==> config.mk <==
export PLATFORM = asap7
export DESIGN_NAME = metaframe_deframer_flat
export DESIGN_NICKNAME = d
export VERILOG_FILES = /design/src/rtl/ilkn_pkg.sv /design/src/rtl/metaframe_deframer_if.sv /design/src/rtl/metaframe_deframer_crc32c_d64.sv /design/src/rtl/metaframe_deframer.sv /design/src/flat_wrapper.sv
export SDC_FILE = /design/constraint.sdc
export NUM_CORES = 1
export LEC_CHECK = 0
export ABC_AREA = 1
export BUFFER_PORTS_ARGS = -buffer_cell BUFx3_ASAP7_75t_R
export CORE_MARGIN = 1
export CORE_UTILIZATION = 60
export CORNER = TC
export DETAILED_ROUTE_END_ITERATION = 6
export GPL_ROUTABILITY_DRIVEN = 0
export PLACE_DENSITY = 0.87
export SLEW_MARGIN = 40
export SYNTH_ARGS = -nofsm -noshare
export SYNTH_HDL_FRONTEND = slang
export SYNTH_HIERARCHICAL = 1
export SYNTH_MINIMUM_KEEP_SIZE = 0
export SYNTH_SLANG_ARGS = --single-unit
==> constraint.sdc <==
# times in ps, capacitances in fF
create_clock -name USER_CLK -period 4490 [get_ports USER_CLK]
set_clock_uncertainty 20 [all_clocks]
set_input_delay 1122.5 -clock USER_CLK [delete_from_list [all_inputs] [get_ports USER_CLK]]
set_output_delay 1122.5 -clock USER_CLK [all_outputs]
set_load 2 [all_outputs]
==> src/rtl/ilkn_pkg.sv <==
// ----------------------------------------------------------------------------
// ilkn_pkg
//   Shared Interlaken lane-layer definitions used by the descrambler and the
//   Meta Frame deframer:
//     - 2-bit framing header codes
//     - 6-bit block-type codes found in DATA[63:58] of framing control words
//     - CRC-32C polynomial and seed
//     - default Sync word
//     - deframer FSM state encoding (also exported for debug observation)
//   No ports; import with `import ilkn_pkg::*;`.
// ----------------------------------------------------------------------------
package ilkn_pkg;

    // Framing header codes. 00 and 11 are illegal on the wire.
    localparam logic [1:0] HDR_DATA = 2'b01;
    localparam logic [1:0] HDR_CTRL = 2'b10;

    // Block types carried in DATA[63:58] of framing-layer control words.
    localparam logic [5:0] BT_SYNC  = 6'b011110;
    localparam logic [5:0] BT_SCRAM = 6'b001010;
    localparam logic [5:0] BT_SKIP  = 6'b000111;
    localparam logic [5:0] BT_DIAG  = 6'b011001;

    // CRC-32C, processed MSB first, not reflected.
    localparam logic [31:0] CRC32C_POLY = 32'h1EDC6F41;
    localparam logic [31:0] CRC_INIT    = 32'hFFFF_FFFF;

    // Sync word shared with the descrambler.
    localparam logic [63:0] SYNC_WORD_DEFAULT = 64'h78f678f678f678f6;

    // Deframer FSM. CHECK is the "frame just ended, Sync must follow" state;
    // the CRC comparison itself happens in the Diag word's own cycle.
    typedef enum logic [1:0] {
        ST_HUNT  = 2'd0,
        ST_FRAME = 2'd1,
        ST_CHECK = 2'd2
    } deframer_state_e;

    // True when the word is a framing control word of the given block type.
    function automatic logic block_is(input logic [1:0]  hdr,
                                      input logic [63:0] data,
                                      input logic [5:0]  bt);
        return (hdr == HDR_CTRL) && (data[63:58] == bt);
    endfunction

endpackage

==> src/rtl/metaframe_deframer_if.sv <==
// ----------------------------------------------------------------------------
// metaframe_deframer_if
//   Bundles the deframer's lane input and payload/status output signals.
//
//   Handshake: there is no backpressure. DATA_IN/HEADER_IN are consumed on
//   every clock where DATA_VALID_IN=1; a low DATA_VALID_IN is a pause and
//   nothing advances. DATA_OUT/CTRL_OUT are meaningful only in a cycle where
//   VALID_OUT=1, and each such cycle carries exactly one payload word.
//
//   Modports:
//     master - upstream side: drives the lane inputs, observes the outputs
//     slave  - the deframer: consumes the lane inputs, drives the outputs
//   state_dbg exposes the deframer FSM state for observation only.
// ----------------------------------------------------------------------------
interface metaframe_deframer_if #(
    parameter int CNT_WIDTH = 16
);
    import ilkn_pkg::*;

    // Lane input (descrambled, locked words)
    logic [63:0]          DATA_IN;
    logic [1:0]           HEADER_IN;
    logic                 LOCKED_IN;
    logic                 DATA_VALID_IN;

    // Payload output towards lane deskew
    logic [63:0]          DATA_OUT;
    logic                 CTRL_OUT;
    logic                 VALID_OUT;

    // Alignment, error and status reporting
    logic                 ALIGNED;
    logic                 CRC_ERROR;
    logic                 FRAMING_ERROR;
    logic                 LANE_STATUS;
    logic                 LINK_STATUS;
    logic [CNT_WIDTH-1:0] CRC_ERR_CNT;
    logic [CNT_WIDTH-1:0] FRM_ERR_CNT;

    // Debug view of the FSM
    deframer_state_e      state_dbg;

    modport master (
        output DATA_IN, HEADER_IN, LOCKED_IN, DATA_VALID_IN,
        input  DATA_OUT, CTRL_OUT, VALID_OUT, ALIGNED, CRC_ERROR, FRAMING_ERROR,
        input  LANE_STATUS, LINK_STATUS, CRC_ERR_CNT, FRM_ERR_CNT, state_dbg
    );

    modport slave (
        input  DATA_IN, HEADER_IN, LOCKED_IN, DATA_VALID_IN,
        output DATA_OUT, CTRL_OUT, VALID_OUT, ALIGNED, CRC_ERROR, FRAMING_ERROR,
        output LANE_STATUS, LINK_STATUS, CRC_ERR_CNT, FRM_ERR_CNT, state_dbg
    );

endinterface

==> src/rtl/metaframe_deframer_crc32c_d64.sv <==
// ----------------------------------------------------------------------------
// crc32c_d64
//   Combinational one-word CRC-32C update: advances a 32-bit CRC register by
//   64 data bits, bit 63 first, polynomial 0x1EDC6F41, non-reflected.
//   Seeding, masking and final inversion are left to the caller.
//
//   Ports:
//     crc_i   in  32  current CRC register
//     data_i  in  64  word to absorb (bit 63 enters first)
//     crc_o   out 32  CRC register after the word
// ----------------------------------------------------------------------------
module crc32c_d64
    import ilkn_pkg::*;
(
    input  logic [31:0] crc_i,
    input  logic [63:0] data_i,
    output logic [31:0] crc_o
);

    logic [31:0] c;

    // Bit-serial formulation unrolled by synthesis into the XOR network.
    always_comb begin
        c = crc_i;
        for (int i = 63; i >= 0; i--) begin
            if (c[31] ^ data_i[i]) begin
                c = {c[30:0], 1'b0} ^ CRC32C_POLY;
            end else begin
                c = {c[30:0], 1'b0};
            end
        end
        crc_o = c;
    end

endmodule

==> src/rtl/metaframe_deframer.sv <==
// ----------------------------------------------------------------------------
// metaframe_deframer
//   Interlaken RX lane framing stage. Locks onto the Meta Frame, strips the
//   Sync / Scrambler-State / Skip / Diagnostic words, checks the per-frame
//   CRC-32C against the Diag word, captures lane/link status from good
//   frames and forwards payload words (data and burst/idle control words)
//   one clock after they arrive.
//
//   Parameters:
//     META_FRAME_LEN  words per Meta Frame incl. the 4 framing words (>= 5)
//     SYNC_WORD       expected Sync word
//     CNT_WIDTH       width of the saturating error counters
//
//   Ports:
//     USER_CLK        in  clock
//     SYSTEM_RESET_N  in  asynchronous active-low reset
//     bus             slave modport of metaframe_deframer_if: lane input,
//                     payload output, ALIGNED, error pulses, status bits,
//                     saturating error counters and FSM debug state
// ----------------------------------------------------------------------------
module metaframe_deframer
    import ilkn_pkg::*;
#(
    parameter int          META_FRAME_LEN = 16,
    parameter logic [63:0] SYNC_WORD      = SYNC_WORD_DEFAULT,
    parameter int          CNT_WIDTH      = 16
) (
    input  logic                 USER_CLK,
    input  logic                 SYSTEM_RESET_N,
    metaframe_deframer_if.slave  bus
);

    localparam int                POS_W    = $clog2(META_FRAME_LEN);
    localparam logic [POS_W-1:0]  POS_SCR  = POS_W'(1);
    localparam logic [POS_W-1:0]  POS_LAST = POS_W'(META_FRAME_LEN - 1);

    // ------------------------------------------------------------------
    // State and registered outputs
    // ------------------------------------------------------------------
    deframer_state_e      state_q,         state_d;
    logic [POS_W-1:0]     pos_q,           pos_d;
    logic [31:0]          crc_q,           crc_d;
    logic [63:0]          data_out_q,      data_out_d;
    logic                 ctrl_out_q,      ctrl_out_d;
    logic                 valid_out_q,     valid_out_d;
    logic                 aligned_q,       aligned_d;
    logic                 crc_error_q,     crc_error_d;
    logic                 framing_error_q, framing_error_d;
    logic                 lane_status_q,   lane_status_d;
    logic                 link_status_q,   link_status_d;
    logic [CNT_WIDTH-1:0] crc_err_cnt_q,   crc_err_cnt_d;
    logic [CNT_WIDTH-1:0] frm_err_cnt_q,   frm_err_cnt_d;

    // ------------------------------------------------------------------
    // Input classification
    // ------------------------------------------------------------------
    logic hdr_bad;
    logic is_sync;
    logic at_last;

    assign hdr_bad = (bus.HEADER_IN == 2'b00) || (bus.HEADER_IN == 2'b11);
    assign is_sync = (bus.HEADER_IN == HDR_CTRL) && (bus.DATA_IN == SYNC_WORD);
    assign at_last = (state_q == ST_FRAME) && (pos_q == POS_LAST);

    // ------------------------------------------------------------------
    // CRC datapath. A single update unit serves every cycle: inside a frame
    // it extends the running CRC; in HUNT/CHECK it seeds a new CRC from the
    // candidate Sync word. The Diag CRC field is absorbed as zeros.
    // ------------------------------------------------------------------
    logic [31:0] crc_seed;
    logic [63:0] crc_word;
    logic [31:0] crc_next;
    logic [31:0] crc_final;

    assign crc_seed  = (state_q == ST_FRAME) ? crc_q : CRC_INIT;
    assign crc_word  = at_last ? {bus.DATA_IN[63:32], 32'h0} : bus.DATA_IN;
    assign crc_final = ~crc_next;

    crc32c_d64 u_crc (
        .crc_i  (crc_seed),
        .data_i (crc_word),
        .crc_o  (crc_next)
    );

    // ------------------------------------------------------------------
    // Next-state logic
    // ------------------------------------------------------------------
    always_comb begin
        state_d         = state_q;
        pos_d           = pos_q;
        crc_d           = crc_q;
        data_out_d      = data_out_q;
        ctrl_out_d      = ctrl_out_q;
        valid_out_d     = 1'b0;
        aligned_d       = aligned_q;
        crc_error_d     = 1'b0;
        framing_error_d = 1'b0;
        lane_status_d   = lane_status_q;
        link_status_d   = link_status_q;

        if (!bus.LOCKED_IN) begin
            // Lost lock: drop alignment regardless of DATA_VALID_IN.
            state_d   = ST_HUNT;
            pos_d     = '0;
            crc_d     = CRC_INIT;
            aligned_d = 1'b0;
        end else if (bus.DATA_VALID_IN) begin
            if (hdr_bad) begin
                framing_error_d = 1'b1;
            end

            case (state_q)
                ST_HUNT: begin
                    aligned_d = 1'b0;
                    if (is_sync) begin
                        state_d = ST_FRAME;
                        pos_d   = POS_SCR;
                        crc_d   = crc_next;
                    end
                end

                ST_FRAME: begin
                    crc_d = crc_next;
                    pos_d = pos_q + POS_W'(1);
                    if (pos_q == POS_SCR) begin
                        if (!block_is(bus.HEADER_IN, bus.DATA_IN, BT_SCRAM)) begin
                            framing_error_d = 1'b1;
                        end
                    end else if (pos_q == POS_LAST) begin
                        // End of frame: the CRC check is folded into this cycle.
                        if (!block_is(bus.HEADER_IN, bus.DATA_IN, BT_DIAG)) begin
                            framing_error_d = 1'b1;
                        end
                        if (crc_final != bus.DATA_IN[31:0]) begin
                            crc_error_d = 1'b1;
                        end else begin
                            lane_status_d = bus.DATA_IN[33];
                            link_status_d = bus.DATA_IN[32];
                        end
                        aligned_d = 1'b1;
                        state_d   = ST_CHECK;
                        pos_d     = '0;
                    end else begin
                        // Payload region: drop Skip words and illegal headers.
                        if (!hdr_bad && !block_is(bus.HEADER_IN, bus.DATA_IN, BT_SKIP)) begin
                            valid_out_d = 1'b1;
                            data_out_d  = bus.DATA_IN;
                            ctrl_out_d  = (bus.HEADER_IN == HDR_CTRL);
                        end
                    end
                end

                ST_CHECK: begin
                    if (is_sync) begin
                        state_d = ST_FRAME;
                        pos_d   = POS_SCR;
                        crc_d   = crc_next;
                    end else begin
                        framing_error_d = 1'b1;
                        state_d         = ST_HUNT;
                        aligned_d       = 1'b0;
                    end
                end

                default: begin
                    state_d   = ST_HUNT;
                    aligned_d = 1'b0;
                end
            endcase
        end

        // Counters saturate and never wrap.
        crc_err_cnt_d = crc_err_cnt_q;
        if (crc_error_d && (crc_err_cnt_q != '1)) begin
            crc_err_cnt_d = crc_err_cnt_q + CNT_WIDTH'(1);
        end
        frm_err_cnt_d = frm_err_cnt_q;
        if (framing_error_d && (frm_err_cnt_q != '1)) begin
            frm_err_cnt_d = frm_err_cnt_q + CNT_WIDTH'(1);
        end
    end

    // ------------------------------------------------------------------
    // Registers
    // ------------------------------------------------------------------
    always_ff @(posedge USER_CLK or negedge SYSTEM_RESET_N) begin
        if (!SYSTEM_RESET_N) begin
            state_q         <= ST_HUNT;
            pos_q           <= '0;
            crc_q           <= CRC_INIT;
            data_out_q      <= '0;
            ctrl_out_q      <= 1'b0;
            valid_out_q     <= 1'b0;
            aligned_q       <= 1'b0;
            crc_error_q     <= 1'b0;
            framing_error_q <= 1'b0;
            lane_status_q   <= 1'b0;
            link_status_q   <= 1'b0;
            crc_err_cnt_q   <= '0;
            frm_err_cnt_q   <= '0;
        end else begin
            state_q         <= state_d;
            pos_q           <= pos_d;
            crc_q           <= crc_d;
            data_out_q      <= data_out_d;
            ctrl_out_q      <= ctrl_out_d;
            valid_out_q     <= valid_out_d;
            aligned_q       <= aligned_d;
            crc_error_q     <= crc_error_d;
            framing_error_q <= framing_error_d;
            lane_status_q   <= lane_status_d;
            link_status_q   <= link_status_d;
            crc_err_cnt_q   <= crc_err_cnt_d;
            frm_err_cnt_q   <= frm_err_cnt_d;
        end
    end

    assign bus.DATA_OUT      = data_out_q;
    assign bus.CTRL_OUT      = ctrl_out_q;
    assign bus.VALID_OUT     = valid_out_q;
    assign bus.ALIGNED       = aligned_q;
    assign bus.CRC_ERROR     = crc_error_q;
    assign bus.FRAMING_ERROR = framing_error_q;
    assign bus.LANE_STATUS   = lane_status_q;
    assign bus.LINK_STATUS   = link_status_q;
    assign bus.CRC_ERR_CNT   = crc_err_cnt_q;
    assign bus.FRM_ERR_CNT   = frm_err_cnt_q;
    assign bus.state_dbg     = state_q;

endmodule

==> src/flat_wrapper.sv <==
// flat-port wrapper written by rule: the top's interface ports become plain ports
module metaframe_deframer_flat import ilkn_pkg::*;
#(
    parameter int          META_FRAME_LEN = 16,
    parameter logic [63:0] SYNC_WORD      = SYNC_WORD_DEFAULT,
    parameter int          CNT_WIDTH      = 16
)
  (USER_CLK, SYSTEM_RESET_N, bus_DATA_IN, bus_HEADER_IN, bus_LOCKED_IN, bus_DATA_VALID_IN, bus_DATA_OUT, bus_CTRL_OUT, bus_VALID_OUT, bus_ALIGNED, bus_CRC_ERROR, bus_FRAMING_ERROR, bus_LANE_STATUS, bus_LINK_STATUS, bus_CRC_ERR_CNT, bus_FRM_ERR_CNT, bus_state_dbg);
  metaframe_deframer_if #(.CNT_WIDTH(CNT_WIDTH)) bus_i ();
  input  logic USER_CLK;
  input  logic SYSTEM_RESET_N;
  input wire logic [$bits(bus_i.DATA_IN)-1:0] bus_DATA_IN;
  input wire logic [$bits(bus_i.HEADER_IN)-1:0] bus_HEADER_IN;
  input wire logic [$bits(bus_i.LOCKED_IN)-1:0] bus_LOCKED_IN;
  input wire logic [$bits(bus_i.DATA_VALID_IN)-1:0] bus_DATA_VALID_IN;
  output wire logic [$bits(bus_i.DATA_OUT)-1:0] bus_DATA_OUT;
  output wire logic [$bits(bus_i.CTRL_OUT)-1:0] bus_CTRL_OUT;
  output wire logic [$bits(bus_i.VALID_OUT)-1:0] bus_VALID_OUT;
  output wire logic [$bits(bus_i.ALIGNED)-1:0] bus_ALIGNED;
  output wire logic [$bits(bus_i.CRC_ERROR)-1:0] bus_CRC_ERROR;
  output wire logic [$bits(bus_i.FRAMING_ERROR)-1:0] bus_FRAMING_ERROR;
  output wire logic [$bits(bus_i.LANE_STATUS)-1:0] bus_LANE_STATUS;
  output wire logic [$bits(bus_i.LINK_STATUS)-1:0] bus_LINK_STATUS;
  output wire logic [$bits(bus_i.CRC_ERR_CNT)-1:0] bus_CRC_ERR_CNT;
  output wire logic [$bits(bus_i.FRM_ERR_CNT)-1:0] bus_FRM_ERR_CNT;
  output wire logic [$bits(bus_i.state_dbg)-1:0] bus_state_dbg;
  assign bus_i.DATA_IN = bus_DATA_IN;
  assign bus_i.HEADER_IN = bus_HEADER_IN;
  assign bus_i.LOCKED_IN = bus_LOCKED_IN;
  assign bus_i.DATA_VALID_IN = bus_DATA_VALID_IN;
  assign bus_DATA_OUT = bus_i.DATA_OUT;
  assign bus_CTRL_OUT = bus_i.CTRL_OUT;
  assign bus_VALID_OUT = bus_i.VALID_OUT;
  assign bus_ALIGNED = bus_i.ALIGNED;
  assign bus_CRC_ERROR = bus_i.CRC_ERROR;
  assign bus_FRAMING_ERROR = bus_i.FRAMING_ERROR;
  assign bus_LANE_STATUS = bus_i.LANE_STATUS;
  assign bus_LINK_STATUS = bus_i.LINK_STATUS;
  assign bus_CRC_ERR_CNT = bus_i.CRC_ERR_CNT;
  assign bus_FRM_ERR_CNT = bus_i.FRM_ERR_CNT;
  assign bus_state_dbg = bus_i.state_dbg;
  metaframe_deframer #(.META_FRAME_LEN(META_FRAME_LEN), .SYNC_WORD(SYNC_WORD), .CNT_WIDTH(CNT_WIDTH)) u_core (.USER_CLK(USER_CLK), .SYSTEM_RESET_N(SYSTEM_RESET_N), .bus(bus_i));
endmodule
======== Word level (Yosys, flattened, before mapping) ========
Index checks and enable logic that the tools add are counted.
word-level totals
  register bits ........................... 141
  latch bits .............................. 0
  RAM bits ................................ 0
  bits in read-only memories .............. 0
  bits of input ports ..................... 70
  output and inout port bits .............. 105
  logic and storage cells ................. 297
  memories ................................ 0
operators by class
  $add $sub $neg .......................... 3
  $mul .................................... 0
  divide/modulo/power cells ............... 0
  $lt $le $gt $ge ......................... 0
  eq/ne operators ......................... 20
  shift operators ......................... 0
  multiplexer cells ....................... 110
  bitwise logic cells ..................... 132
  reductions and logical operators ........ 19
operators with widths
  kind                                                               count
  29-bit two-way mux                                                 64
  17-bit inverter                                                    64
  32-bit two-way mux                                                 5
  64-bit by 63-bit == test with 1-bit output, second input constant  1
  32-bit case mux with 2 select lines                                1
  1-bit XOR                                                          64
  16-bit by 1-bit adder with 16-bit output, second input constant    2
  16-bit != test, second input constant                              2
  32-bit != test                                                     1
  32-bit inverter                                                    1
  1-bit two-way mux                                                  26
  4-bit two-way mux                                                  5
  6-bit AND reduction                                                2
  2-bit two-way mux                                                  5
  3-bit by 2-bit != test with 1-bit output, second input constant    3
  3-bit != test, second input constant                               3
  1-bit logical AND                                                  8
  4-bit case mux with 2 select lines                                 1
  4-bit AND reduction                                                2
  2-bit == test, second input constant                               3
  6-bit by 3-bit == test with 1-bit output, second input constant    1
  6-bit by 4-bit == test with 1-bit output, second input constant    1
  6-bit by 5-bit == test with 1-bit output, second input constant    1
  2-bit case mux with 3 select lines                                 1
  other kinds (12)                                                   17

======== Longest topological paths before layout ========
Gate-level depths: netlist of run 1.
  depth after elaboration ................. 139
  mapped depth ............................ 74
  depth with buffers taken out ............ 71

======== Hierarchy ========
The synthesis of run 1 kept the hierarchy.
by module, submodules not included
  module              instances  cells an instance  area each (um^2)  seq. area each (um^2)
  crc32c_d64          1          2022               247.670           0.000
  metaframe_deframer  1          1090               141.849           53.450

======== Worst setup path after synthesis of run 1 ========
Ideal clock, no wire load.
  path type ............................... input-to-reg
  start point ............................. input bus_DATA_IN[60]
  end point ............................... register u_core.crc_err_cnt_q[9] (netlist: u_core/bus.CRC_ERR_CNT[9])
  setup time .............................. 24.4 ps
  arrival ................................. 2854.4 ps
  required time ........................... 4445.6 ps
  path slack .............................. 1591.2 ps
  stages on the path ...................... 61
  buffers on the path ..................... 3
  cells stage by stage .................... XOR2x2 > NAND2x1 > NAND2x2 > XOR2x2 > INVx3 > OAI21x1 > NAND2x2 > XOR2x1 > XNOR2x2 > NAND2x1 > AOI21x1 > NOR2x1 > BUFx6f > NAND2x1 > AOI21x1 > OAI21x1 > NAND2x1 > NOR2x1 > (+25 left out) > OAI21x1 > NAND2x2 > XOR2x2 > OAI21x1 > NAND3x1 > NAND2x1 > BUFx6f > XOR2x2 > XNOR2x2 > XOR2x2 > NAND2x1 > NOR2x1 > AND2x2 > NAND2x1 > OAI21x1 > AO21x2 > BUFx6f > OAI21x1
on the way
  elaborated cells between the ends (all ways) .. 188
  those cells by class .................... eq/ne (1); mux (67); bitwise (119); reduce/logical (1)
RTL lines
  item                                                                           line                                 source
  from (decl)                                                                    flat_wrapper.sv:12                   input wire logic [$bits(bus_i.DATA_IN)-1:0] bus_DATA_IN;
  1-bit XOR (*)                                                                  metaframe_deframer_crc32c_d64.sv:26  if (c[31] ^ data_i[i]) begin
  29-bit two-way mux (*)                                                         metaframe_deframer_crc32c_d64.sv:26
  29-bit two-way mux / 17-bit inverter (equally long branches)                   -
  17-bit inverter (no source line) / 29-bit two-way mux (equally long branches)  -
  29-bit two-way mux / 17-bit inverter (equally long branches)                   -
  17-bit inverter (no source line) / 29-bit two-way mux (equally long branches)  -
  29-bit two-way mux / 17-bit inverter (equally long branches)                   -
  17-bit inverter (no source line) / 29-bit two-way mux (equally long branches)  -
  (+82 left out)                                                                 -
  via u_core.crc_next[8]                                                         metaframe_deframer.sv:72             logic [31:0] crc_next;
  (+1 left out)                                                                  -
  32-bit != test (*)                                                             metaframe_deframer.sv:134            if (crc_final != bus.DATA_IN[31:0]) begin
  1-bit two-way mux (*)                                                          metaframe_deframer.sv:134
  1-bit two-way mux (*)                                                          metaframe_deframer.sv:129            end else if (pos_q == POS_LAST) begin
  1-bit two-way mux (*)                                                          metaframe_deframer.sv:125            if (pos_q == POS_SCR) begin
  1-bit two-way mux (*)                                                          metaframe_deframer.sv:112            case (state_q)
  1-bit two-way mux (*)                                                          metaframe_deframer.sv:107            end else if (bus.DATA_VALID_IN) begin
  1-bit two-way mux (*)                                                          metaframe_deframer.sv:101            if (!bus.LOCKED_IN) begin
  1-bit logical AND (*)                                                          metaframe_deframer.sv:174            if (crc_error_d && (crc_err_cnt_q != '1)) begin
  to (signal assigned)                                                           metaframe_deframer.sv:213            crc_err_cnt_q <= crc_err_cnt_d;
  to (decl)                                                                      metaframe_deframer.sv:51             logic [CNT_WIDTH-1:0] crc_err_cnt_q, crc_err_cnt_d;
Mark *: on every way through the listed nets, which the timed path passes. The rest lies on a longest branch.
A chain may end at the register's enable or synchronous reset.

======== Worst setup path in the final report of run 1 ========
  start point ............................. input bus_DATA_IN[61]
  end point ............................... register u_core.crc_err_cnt_q[3] (netlist: u_core/bus.CRC_ERR_CNT[3])
on the way
  elaborated cells between the ends (all ways) .. 191
  those cells by class .................... eq/ne (1); mux (68); bitwise (121); reduce/logical (1)
RTL lines
  item                                                                           line
  1-bit XOR (*)                                                                  metaframe_deframer_crc32c_d64.sv:26
  29-bit two-way mux (*)                                                         metaframe_deframer_crc32c_d64.sv:26
  17-bit inverter (no source line) / 29-bit two-way mux (equally long branches)  -
  29-bit two-way mux / 17-bit inverter (equally long branches)                   -
  17-bit inverter (no source line) / 29-bit two-way mux (equally long branches)  -
  29-bit two-way mux / 17-bit inverter (equally long branches)                   -
  17-bit inverter (no source line) / 29-bit two-way mux (equally long branches)  -
  29-bit two-way mux / 17-bit inverter (equally long branches)                   -
  (+82 left out)                                                                 -
  via u_core.crc_next[2]                                                         metaframe_deframer.sv:72
  (+1 left out)                                                                  -
  32-bit != test (*)                                                             metaframe_deframer.sv:134
  1-bit two-way mux (*)                                                          metaframe_deframer.sv:134
  1-bit two-way mux (*)                                                          metaframe_deframer.sv:129
  1-bit two-way mux (*)                                                          metaframe_deframer.sv:125
  1-bit two-way mux (*)                                                          metaframe_deframer.sv:112
  1-bit two-way mux (*)                                                          metaframe_deframer.sv:107
  1-bit two-way mux (*)                                                          metaframe_deframer.sv:101
  1-bit logical AND (*)                                                          metaframe_deframer.sv:174
Marks and branches as above.

==> flow_metrics.tcl, run 1 <==
set metrics [dict create \
    start_util_pct 60.3 \
    path_max_fanout 14 \
    cts_tree "built" \
    fin_crit_sh_pct 71.9 \
    num_vias 27300 \
    cts_made_buffers 17 \
    post-route-drc-count 0 \
    placementRows 94 \
    yosysTopAreaCell "XOR2x2" \
    worstMarginPinSlew_ps 203 \
    grt_max_degree 60 \
    yosysUniqueCellTypes 33 \
    clk_pin_slew_ps 14 \
    vias_per_cell 7.49 \
    path_common_cell "NAND2x1" \
    die_y_um 27.5 \
    slew_headroom_pct 36.6 \
    netlist_area_um2 390 \
    critPathCaptureType "flip-flop" \
    fin_nets 3473 \
    num_antenna_cells 0 \
    h-tree-depth 4 \
    drive_gt1_share_pct 33.5 \
    clk_path_buf_depth 2 \
    setup_tns_ps 0 \
    drt-wirelength-per-cell_um 2.40 \
    clock_sinks 141 \
    syn-instance-count 3112 \
    slew_violations 0 \
    rrSetupSlack_ps 2135 \
    slowest_delay_ps 70 \
    synth_seq_area_share_pct 13.7 \
    final_cell_mix "XOR2x2 (586), OAI21x1 (388), NOR2x1 (374), NAND2x1 (352), AOI21x1 (305)" \
    grt-ovfl-total 0 \
    cts_resized 0 \
    syn-mean-instance-area_um2 0.125 \
    io_pins 175 \
    holdWs_ps 36.0 \
    drtAntennaViolNets 0 \
    hold_buffers 0 \
    synth_area_leaders "XOR2x2 (24%), DFFASRHQNx1 (14%), OAI21x1 (12%), AOI21x1 (9.1%), NOR2x1 (8.4%)" \
    critPathRequiredTime_ps 4529 \
    cp_slowest_cell "AO21x2" \
    outcome "completed" \
    gr-usage-all-layers_pct 13.9 \
    cts_setup_buffers 0 \
    grt_pass1_vias 24800 \
    first_pass_iters 5 \
    final_common_cell "XOR2x2" \
    grt_pass1_wl_um 13400 \
    place.detailed.hpwl_um 7310 \
    maxCapViolCount 0 \
    period_minus_slack_ps 3228 \
    fmax_ghz 0.310 \
    synth-seq-cells 141 \
    area_delta_synth_final_pct 8.59 \
    wl_um 8750 \
    core-area_um2 646 \
    cts-root-buf "BUFx8" \
    die_w_um 27.5 \
    hp-class "flip-flop to flip-flop" \
    cp-start-kind "primary input" \
    synth_top_cell_area_share_pct 24.1 \
    critical_path_class "primary input to flip-flop" \
    final-hold-violation-count 0 \
    insertion_delay_ps 85 \
    die-area_um2 755 \
    path_buf_inv 6 \
    worstPathArrival_ps 3267 \
    io_buffers 174 \
    drt_iter0_drc 383 \
    setup_viol 0 \
    ys_warn_count 34 \
    final_util_pct 65.5 \
    cp_top_family "simple AND/OR/NAND/NOR gates" \
    rsz0062_at_grt "false" \
]
## through the flow
stage | instances | worst slack (ps) | area (um2)
6_report | 3652 | 1262 | 423
5_1_grt | 3652 | 1199 | 423
3_3_place_gp | 3612 | 1234 | 413
4_1_cts | 3648 | 1304 | 422
2_1_floorplan | 3252 | 1591 | 396
3_5_place_dp | 3616 | 1214 | 414
## registers in the layout (all words and copies together), names as in the netlist
register,flops
u_core/bus.CTRL_OUT,1
u_core/bus.CRC_ERROR,1
u_core/bus.ALIGNED,1
u_core/bus.VALID_OUT,1
u_core/bus.LANE_STATUS,1
u_core/bus.FRM_ERR_CNT,16
u_core/pos_q,4
u_core/bus.FRAMING_ERROR,1
u_core/bus.state_dbg,2
u_core/bus.LINK_STATUS,1
u_core/bus.CRC_ERR_CNT,16
u_core/crc_q,32
u_core/bus.DATA_OUT,64
## logic make-up after synthesis
group | after synthesis | share of synthesized area (%)
flip-flops | 141 | 13.7
other | 1 | 0.0112
XOR/XNOR | 690 | 28.5
AO/OA/AOI/OAI | 774 | 22.6
AND/OR/NAND/NOR | 1119 | 29.9
buffers and inverters | 387 | 5.29
## final cells by class
class | instances | area [um2]
multi-input cells | 2583 | 315
inverters | 328 | 14.9
tie cells | 141 | 6.17
fillers | 3229 | 223
clock inverters | 13 | 2.26
repair buffers | 191 | 18.3
flip-flops and latches | 141 | 53.5
clock buffers | 19 | 5.58
well taps | 236 | 6.88
## path summary, 6_finish.rpt
| kind | start | to | cells after the start |
|---|---|---|---|
| max in group asynchronous | SYSTEM_RESET_N | u_core/crc_q[6] | 2 |
| max reg2reg | u_core/bus.state_dbg[1] | u_core/bus.CRC_ERR_CNT[3] | 62 |
| min in group asynchronous | SYSTEM_RESET_N | u_core/bus.CRC_ERR_CNT[8] | 1 |
| min | u_core/bus.FRM_ERR_CNT[15] | u_core/bus.FRM_ERR_CNT[15] | 1 |
| min reg2reg | u_core/bus.FRM_ERR_CNT[15] | u_core/bus.FRM_ERR_CNT[15] | 1 |
| max | bus_DATA_IN[61] | u_core/bus.CRC_ERR_CNT[3] | 59 |
## routing by layer
layer	GRT usage, %	wire length [um]	vias to the layer above
M6	0	0	2
M7	0	0	-
M4	2.76	854	210
M1	-	-	10300
M2	31.6	3090	15200
M5	2.91	242	2
M3	29.8	4570	1645
## cell usage after synthesis
library cell and instances:
AND2x2 69, AND2x4 1, AND3x1 15, AND4x1 3, AND5x1 5, AO21x1 77
AO21x2 1, AOI21x1 305, BUFx2 26, BUFx3 15, BUFx4f 5, BUFx6f 13
DFFASRHQNx1 141, INVx1 298, INVx2 21, INVx3 9, NAND2x1 352, NAND2x2 87
NAND3x1 121, NAND3x2 3, NOR2x1 374, NOR2x2 31, NOR3x1 24, NOR3x2 1
OA21x2 3, OAI21x1 388, OR2x2 32, OR3x1 1, TIEHIx1 1, XNOR2x1 1
XNOR2x2 78, XOR2x1 25, XOR2x2 586
Power of run 1 is not shown: default switching activity piles up to over one toggle a cycle in this logic, so the estimate is an artifact.
==> run 2, diff against run 1 <==
--- a/config.mk
+++ b/config.mk
@@ -8,11 +8,11 @@
 export ABC_AREA = 1
 export BUFFER_PORTS_ARGS = -buffer_cell BUFx3_ASAP7_75t_R
 export CORE_MARGIN = 1
-export CORE_UTILIZATION = 60
+export CORE_UTILIZATION = 57
 export CORNER = TC
 export DETAILED_ROUTE_END_ITERATION = 6
 export GPL_ROUTABILITY_DRIVEN = 0
-export PLACE_DENSITY = 0.87
+export PLACE_DENSITY = 0.86
 export SLEW_MARGIN = 40
 export SYNTH_ARGS = -nofsm -noshare
 export SYNTH_HDL_FRONTEND = slang
==> constraint.sdc (replaced) <==
# times in ps, capacitances in fF
create_clock -name USER_CLK -period 2660 [get_ports USER_CLK]
set_clock_uncertainty 20 [all_clocks]
set_input_delay 665 -clock USER_CLK [delete_from_list [all_inputs] [get_ports USER_CLK]]
set_output_delay 665 -clock USER_CLK [all_outputs]
set_load 2 [all_outputs]
==> flow_metrics.tcl, run 2 (same netlist as run 1, synthesis figures left out) <==
set metrics [dict create \
    outcome "completed" \
    cts_tree "built" \
    fin_crit_sh_pct 97.4 \
    crit_start "bus_DATA_IN[61]" \
    drive_gt1_share_pct 34.0 \
    critPathRequiredTime_ps 2698 \
    multi_input_area_um2 315 \
    clock_sinks 141 \
    slew_violations 0 \
    placementRows 96 \
    fin_nets 3493 \
    min_from "u_core/bus.FRM_ERR_CNT[15]" \
    fmax_ghz 0.386 \
    path_common_cell "OAI21x1" \
    io_buffers 174 \
    seqCellArea_um2 53.5 \
    cp_slowest_cell "XOR2x2" \
    maxCapViolCount 0 \
    vias_per_cell 7.43 \
    wl_m2_um 3120 \
    post-route-drc-count 0 \
    rsz0062_at_grt "false" \
    cts-root-buf "BUFx8" \
    num_antenna_cells 0 \
    gr-usage-all-layers_pct 13.2 \
    core-area_um2 676 \
    grt-ovfl-total 0 \
    critical_path_class "primary input to flip-flop" \
    io_pins 175 \
    worstPathArrival_ps 2629 \
    setup_tns_ps 0 \
    m4_length_um 906 \
    drt_iter0_drc 366 \
    largest_reg_flops 64 \
    place.detailed.hpwl_um 7350 \
    grt_pass1_wl_um 13300 \
    fillers 3301 \
    hold_buffers 0 \
    period_minus_slack_ps 2592 \
    clk_pin_slew_ps 20 \
    worstMarginPinSlew_ps 201 \
    h-tree-depth 4 \
    final-hold-violation-count 0 \
    drtAntennaViolNets 0 \
    slew_headroom_pct 37.3 \
    cp-start-kind "primary input" \
    die-area_um2 792 \
    critPathCaptureType "flip-flop" \
    slowest_delay_ps 56 \
    start_util_pct 57.6 \
    die_w_um 28.1 \
    first_pass_iters 6 \
    setup_viol 0 \
    clk_path_buf_depth 2 \
    wl_um 8730 \
    num_vias 27300 \
    drt-wirelength-per-cell_um 2.37 \
    hp-class "flip-flop to flip-flop" \
    path_max_fanout 12 \
    wl_m3_um 4500 \
    area_delta_synth_final_pct 9.22 \
    reg2reg_from "u_core/bus.state_dbg[1]" \
    grt_pass1_vias 24600 \
    final_cell_mix "XOR2x2 (586), OAI21x1 (388), NOR2x1 (374), NAND2x1 (351), AOI21x1 (305)" \
    final_common_cell "XOR2x2" \
    cts_made_buffers 17 \
    grt_max_degree 102 \
    die_y_um 28.1 \
    insertion_delay_ps 86 \
]
==> run 2: cell count changes in the layout (fill, tap and decap cells not counted), moves of 2 or more <==
cell     change
BUFx12       -2
BUFx16f      -2
BUFx24       +2
BUFx3       +21
INVx4        -2
==> run 2: final timing paths <==
kind                                                   end  slack (ps)  cells past startpoint
worst max-delay path             u_core/bus.CRC_ERR_CNT[7]          68                     63
worst min-delay path            u_core/bus.FRM_ERR_CNT[15]          34                      1
worst max register to register   u_core/bus.CRC_ERR_CNT[7]         454                     67
worst min register to register  u_core/bus.FRM_ERR_CNT[15]          34                      1
max in group asynchronous                  u_core/crc_q[0]        1850                      2
min in group asynchronous        u_core/bus.CRC_ERR_CNT[5]         576                      1
==> run 2: metal layers <==
metal,track usage [%],up-vias,part of all wire [%]
M7,0,-,0
M6,0,0,0
M5,2.44,0,2.4
M4,2.79,187,10
M3,28.1,1619,51
M2,30.4,15200,36
M1,-,10400,-
==> run 2: area by class of cell <==
class                           instances  area share (%)
Multi-Input combinational cell       2583            74.2
Tap cell                              241            1.65
Inverter                              328            3.51
Timing Repair Buffer                  211            4.69
Clock buffer                           18            1.29
Clock inverter                         14           0.682
Tie cell                              141            1.45
Sequential cell                       141            12.6
==> run 2: worst max-delay path, delay by kind of cell <==
| kind | cells | cell delay, ps |
|---|---|---|
| AOI/OAI and AO/OA | 18 | 474 |
| buffers and inverters | 6 | 155 |
| xor gates and xnor gates | 10 | 436 |
| and+or+nand+nor | 29 | 859 |
==> run 2: through the flow <==
stage,std cells,hold WS (ps),setup slack [ps],cell area (um2),utilization [%]
3_5_place_dp,3638,35.5,-24.2,416,61.5
4_1_cts,3670,35.1,65.5,424,62.7
2_1_floorplan,3252,33.8,219,396,-
5_1_grt,3677,36.4,15.5,425,62.9
3_3_place_gp,3634,34.8,-6.96,415,61.3
6_report,3677,34.3,68.3,425,62.9
==> run 2: repair_timing <==
item,4_1_cts,5_1_grt
gates resized for setup,0,1
setup endpoints to repair,0,16
setup buffers,0,5
hold endpoints to repair,0,0
Power of run 2 is left out for the same reason.
==> run 3, diff against run 2 <==
--- a/config.mk
+++ b/config.mk
@@ -5,14 +5,14 @@
 export SDC_FILE = /design/constraint.sdc
 export NUM_CORES = 1
 export LEC_CHECK = 0
-export ABC_AREA = 1
 export BUFFER_PORTS_ARGS = -buffer_cell BUFx3_ASAP7_75t_R
+export CAP_MARGIN = 20
 export CORE_MARGIN = 1
-export CORE_UTILIZATION = 57
+export CORE_UTILIZATION = 56
 export CORNER = TC
 export DETAILED_ROUTE_END_ITERATION = 6
 export GPL_ROUTABILITY_DRIVEN = 0
-export PLACE_DENSITY = 0.86
+export PLACE_DENSITY = 0.87
 export SLEW_MARGIN = 40
 export SYNTH_ARGS = -nofsm -noshare
 export SYNTH_HDL_FRONTEND = slang
==> flow_metrics.tcl, run 3 <==
set metrics [dict create \
    outcome "completed" \
    critPathCaptureType "flip-flop" \
    grt_pass1_wl_um 8400 \
    yosysTopAreaCell "XNOR2x2" \
    yosysMostFrequentCell "XNOR2x2" \
    vias_per_cell 7.47 \
    drt_iter0_drc 375 \
    grt_max_degree 93 \
    clock_sinks 141 \
    final_common_cell "XNOR2x2" \
    clk_pin_slew_ps 17 \
    post-route-drc-count 0 \
    cp-start-kind "primary input" \
    drive_gt1_share_pct 55.4 \
    start_util_pct 56.5 \
    die-area_um2 512 \
    io_buffers 174 \
    gr-usage-all-layers_pct 13.4 \
    hold_buffers 0 \
    fmax_ghz 0.443 \
    setup_viol 0 \
    ys_warn_count 34 \
    synth-seq-cells 141 \
    cts_setup_buffers 0 \
    io_pins 175 \
    final-hold-violation-count 0 \
    drt-wirelength-per-cell_um 2.79 \
    synth_common_cells "XNOR2x2 (555), XOR2x2 (185), DFFASRHQNx1 (141), INVx1 (141), NOR2x1 (106)" \
    cts_resized 0 \
    area_delta_synth_final_pct 13.2 \
    worstPathArrival_ps 2302 \
    grt_pass1_vias 14000 \
    largest_reg_flops 64 \
    num_antenna_cells 0 \
    place.detailed.hpwl_um 4610 \
    slew_violations 0 \
    first_pass_iters 4 \
    synthArstFlopShare_pct 100 \
    netlist_area_um2 239 \
    syn-instance-count 1603 \
    die_w_um 22.6 \
    clk_path_buf_depth 2 \
    synthFlopType "DFFASRHQNx1" \
    grt-ovfl-total 0 \
    path_max_fanout 11 \
    critical_path_class "primary input to flip-flop" \
    drtAntennaViolNets 0 \
    fillers 1687 \
    slowest_delay_ps 58 \
    rsz0062_at_grt "false" \
    maxCapViolCount 0 \
    synth_seq_area_share_pct 22.4 \
    final_cell_mix "XNOR2x2 (555), XOR2x2 (185), BUFx3 (175), DFFASRHQNx1 (141), TIEHIx1 (141)" \
    critPathRequiredTime_ps 2705 \
    fin_nets 1980 \
    hp-class "flip-flop to flip-flop" \
    placementRows 76 \
    die_y_um 22.6 \
    cts_tree "built" \
    yosysUniqueCellTypes 41 \
    worstMarginPinSlew_ps 180 \
    final.setup.worst_slack_ps 403 \
    slew_headroom_pct 43.6 \
    period_minus_slack_ps 2257 \
    num_vias 15500 \
    core-area_um2 422 \
    holdWs_ps 42.2 \
    synth_top_cell_area_share_pct 37.3 \
    path_common_cell "XNOR2x2" \
    insertion_delay_ps 91 \
    post-place-ws_ps 332 \
    wl_um 5790 \
    cp_slowest_cell "XNOR2x2" \
    cts_made_buffers 17 \
    h-tree-depth 4 \
    cts-root-buf "BUFx4" \
    setup_tns_ps 0 \
    syn-mean-instance-area_um2 0.149 \
    synth_area_leaders "XNOR2x2 (37%), DFFASRHQNx1 (22%), XOR2x2 (12%), XNOR2x1 (4.8%), NOR2x1 (3.9%)" \
    fin_crit_sh_pct 84.9 \
]
run 3: cell types whose count changed in the layout (fill, tap and decap cells not counted), moves of 64 or more:
cell / previous run / this run
NAND2x1: 351 / 45
OAI21x1: 388 / 2
AOI21x1: 305 / 4
NAND2x2: 88 / 0
INVx1: 297 / 140
NAND3x1: 121 / 0
XNOR2x1: 1 / 65
NOR2x1: 374 / 106
XOR2x2: 586 / 185
XNOR2x2: 78 / 555
run 3: per-stage QoR:
stage | cell area (um2) | util, % | instances
6_report | 270 | 64.0 | 2075
5_1_grt | 270 | 64.0 | 2075
3_5_place_dp | 263 | 62.2 | 2040
4_1_cts | 269 | 63.8 | 2072
2_1_floorplan | 245 | - | 1743
3_3_place_gp | 261 | 61.9 | 2036
run 3: final timing paths:
kind	slack, ps	cells after the start	start	endpoint
worst min-delay path	42	1	u_core/bus.FRM_ERR_CNT[6]	u_core/bus.FRM_ERR_CNT[6]
worst max register to register	790	42	u_core/bus.state_dbg[0]	u_core/bus.CRC_ERR_CNT[10]
min in group asynchronous	579	1	SYSTEM_RESET_N	u_core/crc_q[23]
worst max-delay path	403	39	bus_DATA_IN[63]	u_core/bus.CRC_ERR_CNT[10]
max in group asynchronous	1924	2	SYSTEM_RESET_N	u_core/bus.DATA_OUT[0]
worst min register to register	42	1	u_core/bus.FRM_ERR_CNT[6]	u_core/bus.FRM_ERR_CNT[6]
run 3: layout make-up:
cell class / count / area, um2 / share of cell area, %
well taps: 152 / 4.43 / 1.64
repair buffers: 185 / 17.9 / 6.63
clock inverters: 15 / 3.40 / 1.26
inverters: 144 / 6.37 / 2.36
flip-flops and latches: 141 / 53.5 / 19.8
tie cells: 141 / 6.17 / 2.28
clock buffers: 17 / 3.37 / 1.25
multi-input cells: 1280 / 175 / 64.8
run 3: critical path, delay by kind of cell:
kind / cells / cell delay (ps)
buf+inv: 1 / 17
compound gates: 1 / 42
xor+xnor: 33 / 1421
simple gates: 4 / 130
run 3: kinds of logic (layout without fill, tap and decap cells):
group	Yosys count	count (layout)	share of synthesized area, %
and+or+nand+nor	373	373	14.5
buffers and inverters	181	361	4.20
xor gates and xnor gates	810	810	54.9
other	1	141	0.0183
AOI/OAI and AO/OA	97	97	3.96
DFF	141	141	22.4
run 3: metal layers:
| metal | global-route usage, % | routed length (um) | share of wire, % | vias up |
|---|---|---|---|---|
| M7 | 0 | 0 | 0 | - |
| M6 | 0 | 1 | 0.017 | 0 |
| M5 | 2.59 | 156 | 2.7 | 4 |
| M4 | 3.11 | 702 | 12 | 140 |
| M3 | 28.8 | 2960 | 51 | 1253 |
| M2 | 30.5 | 1960 | 34 | 8748 |
| M1 | - | - | - | 5360 |
Power of run 3 is left out for the same reason.
